[src/rtl/rr_arb4_ctrl.sv]
// rr_arb4_ctrl: four-requester round-robin arbiter for one shared datapath port.
// A 2-bit rotating pointer sets the scan start. The owner keeps the grant until
// it pulses done or drops its request.
// Optional feature macro: RR_ARB4_TIMEOUT_EN. When defined, a hold counter
// force-releases a grant after MAX_HOLD cycles and pulses timeout.
// Debug outputs dbg_state and dbg_ptr expose the FSM state and the priority
// pointer to checkers.
//
// Handshake: req is a level held by a client until it is served. gnt is
// registered and one-hot, and rises on the edge after req is seen in IDLE.
// Only done[gnt_id] is honoured. Every grant is followed by at least one IDLE
// cycle before the next grant.
module rr_arb4_ctrl #(
  parameter int MAX_HOLD = 8,
  parameter int HOLD_W   = 4
) (
  input  logic       clk,
  input  logic       rst,
  input  logic [3:0] req,
  input  logic [3:0] done,
  output logic [3:0] gnt,
  output logic [1:0] gnt_id,
  output logic       busy,
  output logic       timeout,
  output logic [0:0] dbg_state,
  output logic [1:0] dbg_ptr
);

  localparam logic [0:0] S_IDLE  = 1'b0;
  localparam logic [0:0] S_GRANT = 1'b1;

  // Reject configurations where the hold counter cannot reach MAX_HOLD-1.
  if (MAX_HOLD < 2 || (2 ** HOLD_W) <= MAX_HOLD) begin : g_bad_cfg
    $error("rr_arb4_ctrl: MAX_HOLD must be >=2 and below 2**HOLD_W");
  end

  logic [0:0] state_q, state_d;
  logic [1:0] ptr_q, ptr_d;
  logic [3:0] gnt_q, gnt_d;
  logic [1:0] gnt_id_q, gnt_id_d;
  logic       busy_q, busy_d;

  logic       win_found;
  logic [1:0] win_id;
  logic [1:0] scan_idx;
  logic       release_c;
  logic       expire_c;

  // Scan requests starting at the pointer; the first set bit wins.
  always_comb begin
    win_found = 1'b0;
    win_id    = ptr_q;
    scan_idx  = ptr_q;
    for (int i = 0; i < 4; i++) begin
      scan_idx = ptr_q + 2'(i);
      if (!win_found && req[scan_idx]) begin
        win_found = 1'b1;
        win_id    = scan_idx;
      end
    end
  end

  // The owner gives up the resource by pulsing done or withdrawing its request.
  assign release_c = (state_q == S_GRANT) && (done[gnt_id_q] || !req[gnt_id_q]);

`ifdef RR_ARB4_TIMEOUT_EN
  logic [HOLD_W-1:0] hold_q, hold_d;

  assign expire_c = (state_q == S_GRANT) && (hold_q == HOLD_W'(MAX_HOLD - 1));

  // Hold counter: cleared on every new grant, advances while the grant is kept.
  always_comb begin
    hold_d = hold_q;
    if (state_q == S_IDLE) begin
      hold_d = '0;
    end else if (!release_c && !expire_c) begin
      hold_d = hold_q + {{(HOLD_W-1){1'b0}}, 1'b1};
    end
  end

  // Hold counter register.
  always_ff @(posedge clk) begin
    if (rst) begin
      hold_q <= '0;
    end else begin
      hold_q <= hold_d;
    end
  end
`else
  assign expire_c = 1'b0;
`endif

  // Arbiter FSM next state: grant a winner from IDLE and release from GRANT.
  always_comb begin
    state_d  = state_q;
    ptr_d    = ptr_q;
    gnt_d    = gnt_q;
    gnt_id_d = gnt_id_q;
    busy_d   = busy_q;
    case (state_q)
      S_IDLE: begin
        if (win_found) begin
          state_d  = S_GRANT;
          gnt_d    = 4'b0001 << win_id;
          gnt_id_d = win_id;
          busy_d   = 1'b1;
        end
      end
      S_GRANT: begin
        if (release_c || expire_c) begin
          state_d = S_IDLE;
          gnt_d   = 4'b0000;
          busy_d  = 1'b0;
          ptr_d   = gnt_id_q + 2'd1;
        end
      end
      default: begin
        state_d = S_IDLE;
        gnt_d   = 4'b0000;
        busy_d  = 1'b0;
      end
    endcase
  end

  // Arbiter FSM registers.
  always_ff @(posedge clk) begin
    if (rst) begin
      state_q  <= S_IDLE;
      ptr_q    <= 2'd0;
      gnt_q    <= 4'b0000;
      gnt_id_q <= 2'd0;
      busy_q   <= 1'b0;
    end else begin
      state_q  <= state_d;
      ptr_q    <= ptr_d;
      gnt_q    <= gnt_d;
      gnt_id_q <= gnt_id_d;
      busy_q   <= busy_d;
    end
  end

  // A forced release pulses timeout in the last held cycle, unless the owner
  // released in that same cycle.
  assign timeout   = !rst && expire_c && !release_c;

  assign gnt       = gnt_q;
  assign gnt_id    = gnt_id_q;
  assign busy      = busy_q;
  assign dbg_state = state_q;
  assign dbg_ptr   = ptr_q;

endmodule

[config.mk]
export PLATFORM = asap7
export DESIGN_NAME = rr_arb4_ctrl
export DESIGN_NICKNAME = d
export VERILOG_FILES = /design/src/rtl/rr_arb4_ctrl.sv
export SDC_FILE = /design/constraint.sdc
export NUM_CORES = 1
export LEC_CHECK = 0
export BUFFER_PORTS_ARGS = -buffer_cell BUFx2_ASAP7_75t_R
export CAP_MARGIN = 20
export CORE_UTILIZATION = 54
export CORNER = BC
export DETAILED_ROUTE_END_ITERATION = 10
export MAX_ROUTING_LAYER = M5
export PLACE_DENSITY = 0.84
export SLEW_MARGIN = 20
export SYNTH_ARGS = -nofsm -noshare
export SYNTH_HDL_FRONTEND = slang
export SYNTH_SLANG_ARGS = --single-unit
[constraint.sdc]
# times in ps, capacitances in fF
create_clock -name clk -period 470 [get_ports clk]
set_input_delay 70.5 -clock clk [delete_from_list [all_inputs] [get_ports clk]]
set_output_delay 70.5 -clock clk [all_outputs]
set_load 10 [all_outputs]
==> results of run 1 <==
area by class of cell:
type / count / area, µm²
sequential: 10 / 2.92
fill: 87 / 4.24
tie: 1 / 0.0437
tap: 28 / 0.816
clock buffer: 3 / 0.219
multi-input combinational: 44 / 4.65
timing repair buffer: 19 / 1.39
inverter: 17 / 0.831
registers in the layout (all words and copies together), names as in the netlist:
register   cells
gnt            4
dbg_ptr        2
gnt_id         2
busy           1
dbg_state      1
layout by cell type (no fill, tap or decap), types with 3 or more instances in the layout:
master / synthesis / routed
OA211x2: 7 / 7
DFFHQNx1: 10 / 10
AND3x1: 7 / 7
BUFx2: 1 / 22
NAND2x1: 4 / 4
INVx1: 15 / 15
OA21x2: 4 / 4
AND4x1: 3 / 3
AO21x1: 3 / 3
per-stage QoR:
stage	power (mW)	util (%)	cells
finish	0.106	71.9	122
global route	0.109	71.9	122
floorplan	0.0806	-	75
detailed placement	0.0878	70.5	119
global placement	0.0873	70.5	119
CTS	0.106	71.9	122
kinds of logic after synthesis:
group / share of synthesized area, %
other: 0.500
DFF: 33.3
xor gates and xnor gates: 1.83
AOI/OAI and AO/OA: 23.0
buffers and inverters: 13.0
and+or+nand+nor: 28.3
final timing paths:
| kind | end | slack, ps | from | cells past startpoint |
|---|---|---|---|---|
| setup / recovery | dbg_ptr[1] | 275 | dbg_ptr[1]$_SDFFE_PP0P_ | 2 |
| setup reg to reg | dbg_ptr[1]$_SDFFE_PP0P_ | 296 | gnt_id[1]$_SDFFE_PP0P_ | 5 |
| hold / removal | busy$_SDFFE_PP0P_ | 52 | busy$_SDFFE_PP0P_ | 2 |
| hold reg to reg | busy$_SDFFE_PP0P_ | 52 | busy$_SDFFE_PP0P_ | 2 |
per-layer routing:
metal / GRT usage [%] / vias up
M7: - / -
M6: - / 0
M5: 2.09 / 0
M4: 3.94 / 12
M3: 11.9 / 43
M2: 11.2 / 349
M1: - / 294
worst max-delay path: stages, from the launching register on:
cell and delay, ps:
DFFHQNx1 51, INVx1 15, BUFx2 28
power by group through the flow:
stage,combinational [mW],clock (mW),sequential (mW)
2_1_floorplan,0.0385,0,0.0421
3_3_place_gp,0.0439,0,0.0434
3_5_place_dp,0.0443,0,0.0435
4_1_cts,0.0444,0.0191,0.0425
5_1_grt,0.0457,0.0205,0.0427
6_report,0.0442,0.0191,0.0425
==> impl_results.md, run 1 <==
- Status: complete, no violations
- Die area: 36.3 µm²
- Worst Tran Pin Value: 55.1 ps
- Final nets: 106
- WS Path Type: register to output pin
- Rel. slew slack: approximately 83%
- WP data arrival: 124 ps
- Chip width: approximately 6.0 µm
- Uppermost layer routed: M5
- CTS Hold Bufs: 0
- Fin. max-slew vios: 0
- Number of library cell types mapped by synthesis: 24
- Hold Crit Class: register to register
- Max Cap Viol: 0
- Synth warn: 1
- Setup-failing EPs final: 0
- Startpoint types: register
- Final min period: between 150 and 200 ps
- Synth top area share: 33.3%
- Via density: about 5.7
- Cts bufs inserted: 3
- Setup Skew: 1.41 ps
- Most common cell in the synthesized netlist: INVx1
- Max VDD drop: ~0.0024 V
- Asr flop ratio synth: 0%
- CP required: 400 ps
- Number of diodes: 0
- Internal power: between 0.06 and 0.07 mW
- Largest area contributor in the netlist: DFFHQNx1
- I/O Pins: 21
- Largest fanout on the critical path: 6
- Syn Area/Cell: 0.117 µm²
- Leak Pwr: 6.18 nW
- Vias in the first global route: around 700
- CTS H-tree lvls: 1
- DRC violations left: 0
- Grt ovf: 0
- Pre-CTS setup slack: 259 ps
- Drt first-iter violations: 31
- Setup WS post-layout: around 280 ps
- First-pass GRT wire length: 270 µm
- Switch Pwr: 0.0423 mW
- Global Route Usage Sum: 7.73%
- DP Area: 10.6 µm²
- Tcrit/Tclk final: 41.5%
- Dominant cells by area after synthesis: DFFHQNx1, OA211x2, INVx1, AND3x1, OA21x2
- Initial DRT Pass Iterations: 4
- Critical Path End Type: output pin
- Number of port buffers: 19
- Hold slack: 51.9 ps
- Final Instance Area: 10.9 µm²
- Combinational share of power: 41.8%
- CTS Buffer Depth: 2
- Final HPWL from detailed placement: 132 µm
- WL M3: between 70 and 80 µm
- Area grow syn2layout: 24.2%
- #FFs+latches synth: 10
- Commonest cells post-synth: INVx1, DFFHQNx1, AND3x1, OA211x2
- Via count: around 700
- Die H: ~6 µm
- Clock sink count: 10
- Share of cells above drive strength 1: around 43%
- Wire per inst: 1.31 µm
- Register area share after synthesis: between 30% and 40%
- Reg power frac: 40.2%
- Initial core utilization: between 50 and 60%
- Post-Syn Area: 8.75 µm²
- M4 WL post-DR: 16 µm
- Final wirelength: 160 µm
- RSZ-0062 raised after global routing: no
- Routability congestion estimate: 0.529
- Post-cts resize count: 0
- TritonCTS clock tree: built
- Setup TNS: 0 ps
- Core area: 15.1 µm²
- Final hold vios: 0
- Clk pwr share: 18.0%
- Net Sw Frac: 40.0%
- Synthesized net count: 85
- Clock transition at path regs: 13 ps
- Site Rows: 14
- Post-CTS setup repair buffer count: 0
- Largest net degree at the start of global routing: 11
- Mapped Cells: 75
- Synth Flop Type: DFFHQNx1
- Routed Antenna Nets: 0
- M2 Routed Length: 54 µm
- Root Buffer: BUFx2
- Achievable Freq: slightly above 5000 MHz
- Clock Latency Late Sink: 29 ps
- Cell Pwr Density: 9730 nW/µm²
No activity file was read; power rests on OpenSTA's default activity.
==> run 2: changes to the inputs <==
--- a/config.mk
+++ b/config.mk
@@ -7,11 +7,11 @@
 export LEC_CHECK = 0
 export BUFFER_PORTS_ARGS = -buffer_cell BUFx2_ASAP7_75t_R
 export CAP_MARGIN = 20
-export CORE_UTILIZATION = 54
+export CORE_UTILIZATION = 45
 export CORNER = BC
 export DETAILED_ROUTE_END_ITERATION = 10
 export MAX_ROUTING_LAYER = M5
-export PLACE_DENSITY = 0.84
+export PLACE_DENSITY = 0.75
 export SLEW_MARGIN = 20
 export SYNTH_ARGS = -nofsm -noshare
 export SYNTH_HDL_FRONTEND = slang
==> constraint.sdc (replaced) <==
# times in ps, capacitances in fF
create_clock -name clk -period 170 [get_ports clk]
set_input_delay 25.5 -clock clk [delete_from_list [all_inputs] [get_ports clk]]
set_output_delay 25.5 -clock clk [all_outputs]
set_load 10 [all_outputs]
==> run 2 against run 1 <==
Against the previous run: combinational power rose to 3.0 times the previous value; critical endpoint is now busy$_SDFFE_PP0P_; worst setup slack worse by 270 ps; sequential power grew to 2.7 times the previous value; final cell count rose by 8.2%; sequential share of layout area decreased by 1.4 points; largest cell class unchanged; global-route usage shrank 1.2 points; hold slack got worse by 25 ps; non-clock buffer count up 5.
==> impl_results.md, run 2 (synthesis results as in run 1) <==
- Status: complete, no violations
- Wire per inst: between 1 and 1.5 µm
- Most common cell after layout, fill and taps aside: BUFx2
- CP max stage delay: 54 ps
- Die area: about 40 µm²
- Crit-path cells: AND4x2 -> OR5x1 -> OA211x2
- Slowest CP cell: OR5x1
- Hold slack: 27.3 ps
- Startpoint types: register
- Setup-failing EPs final: 0
- Rel. slew slack: 83.1%
- Initial core utilization: a little under half
- CTS Hold Bufs: 0
- Grt ovf: 0
- Cell Pwr Density: 27,600 nW/µm²
- Max FFs per register: 4
- Final nets: between 100 and 150
- Setup WS post-layout: between 3 and 4 ps
- Via density: 5.42
- Final hold vios: 0
- Clock Latency Late Sink: ~30 ps
- Cts bufs inserted: 3
- Max VDD drop: 0.00579 V
- Most frequent cells in the layout: BUFx2, INVx1, DFFHQNx1, AND3x1, OA211x2
- Fin. max-slew vios: 0
- I/O Pins: 21
- RSZ-0062 raised after global routing: no
- Achievable Freq: 6000 MHz
- Initial DRT Pass Iterations: 3
- Site Rows: 16
- Post-CTS setup repair buffer count: 0
- Root Buffer: BUFx2
- Critical Path End Type: register
- # fillers: 115
- Clock transition at path regs: 17 ps
- Core area: 18.9 µm²
- Tcrit/Tclk final: 98.1%
- Routed Antenna Nets: 0
- Hold Crit Class: input pin to register
- Chip width: around 6.4 µm
- CP required: 199 ps
- Worst Tran Pin Value: around 54 ps
- Largest net degree at the start of global routing: 11
- TritonCTS clock tree: built
- Routability congestion estimate: 0.543
- CTS H-tree lvls: 1
- Area grow syn2layout: 32.5%
- Pre-CTS setup slack: around 0.32 ps
- First-pass GRT wire length: 263 µm
- Leak Pwr: 6.91 nW
- DRC violations left: 0
- Max Cap Viol: 0
- Global Route Usage Sum: 6.53%
- CTS Buffer Depth: 2
- Die H: 6.41 µm
- Via count: between 700 and 800
- Number of diodes: 0
- Final wirelength: 163 µm
- Fin util: 61.3%
- Number of port buffers: 19
- Clock sink count: 10
- Setup Skew: 2.17 ps
- Largest fanout on the critical path: 10
- Post-cts resize count: 0
- Share of cells above drive strength 1: 49.0%
- Setup TNS: 0 ps
- Final min period: roughly 170 ps
- Vias in the first global route: around 690
- Final HPWL from detailed placement: 128 µm
- WP data arrival: 196 ps
- WS Path Type: register to register
- Drt first-iter violations: 17
[run 2: cell types whose count changed in the layout (fill, tap and decap cells not counted)]
cell      previous run  this run
BUFx3                0         5
DFFHQNx1            10         8
DFFHQNx2             0         2
BUFx4f               0         1
INVx1               15        14
INVx3                0         1
[run 2: area by class of cell]
type / instances / area [µm²] / area share [%]
Clock buffer: 4 / 0.335 / 2.89
Inverter: 17 / 0.860 / 7.42
Multi-Input combinational cell: 44 / 4.65 / 40.1
Sequential cell: 10 / 2.95 / 25.4
Tap cell: 32 / 0.933 / 8.05
Tie cell: 1 / 0.0437 / 0.377
Timing Repair Buffer: 24 / 1.82 / 15.7
[run 2: metrics by stage]
stage          area, µm²  power (mW)  cells
2_1_floorplan       8.81       0.224     75
3_3_place_gp        11.3       0.250    128
3_5_place_dp        11.3       0.251    128
4_1_cts             11.6       0.321    132
5_1_grt             11.6       0.329    132
6_report            11.6       0.320    132
[run 2: worst paths after layout]
path,start,to,slack (ps),depth (start not counted)
hold / removal,rst,gnt[1]$_SDFFE_PP0P_,27,3
hold reg to reg,busy$_SDFFE_PP0P_,busy$_SDFFE_PP0P_,52,2
setup reg to reg,gnt_id[1]$_SDFFE_PP0P_,busy$_SDFFE_PP0P_,3,3
setup / recovery,gnt_id[1]$_SDFFE_PP0P_,busy$_SDFFE_PP0P_,3,3
[run 2: layer usage]
metal | global-route usage [%] | wire (µm) | part of all wire, % | up-vias
M1 | - | - | - | 305
M2 | 10.0 | 66 | 40 | 364
M3 | 9.03 | 74 | 45 | 30
M4 | 2.22 | 11 | 6.7 | 16
M5 | 3.62 | 11 | 6.7 | 0
M6 | - | 0 | 0 | 0
M7 | - | 0 | 0 | -
[run 2: critical path: cells and delay by family, from the launching register on]
family          cells  cell delay, ps
simple gates        2              72
flops               1              53
compound gates      1              39
[run 2: power breakdown]
group          internal (mW)  switching, mW  total (mW)
clock network         0.0378         0.0343      0.0721
logic                 0.0530         0.0782       0.131
registers              0.105         0.0115       0.116
total                  0.196          0.124       0.320
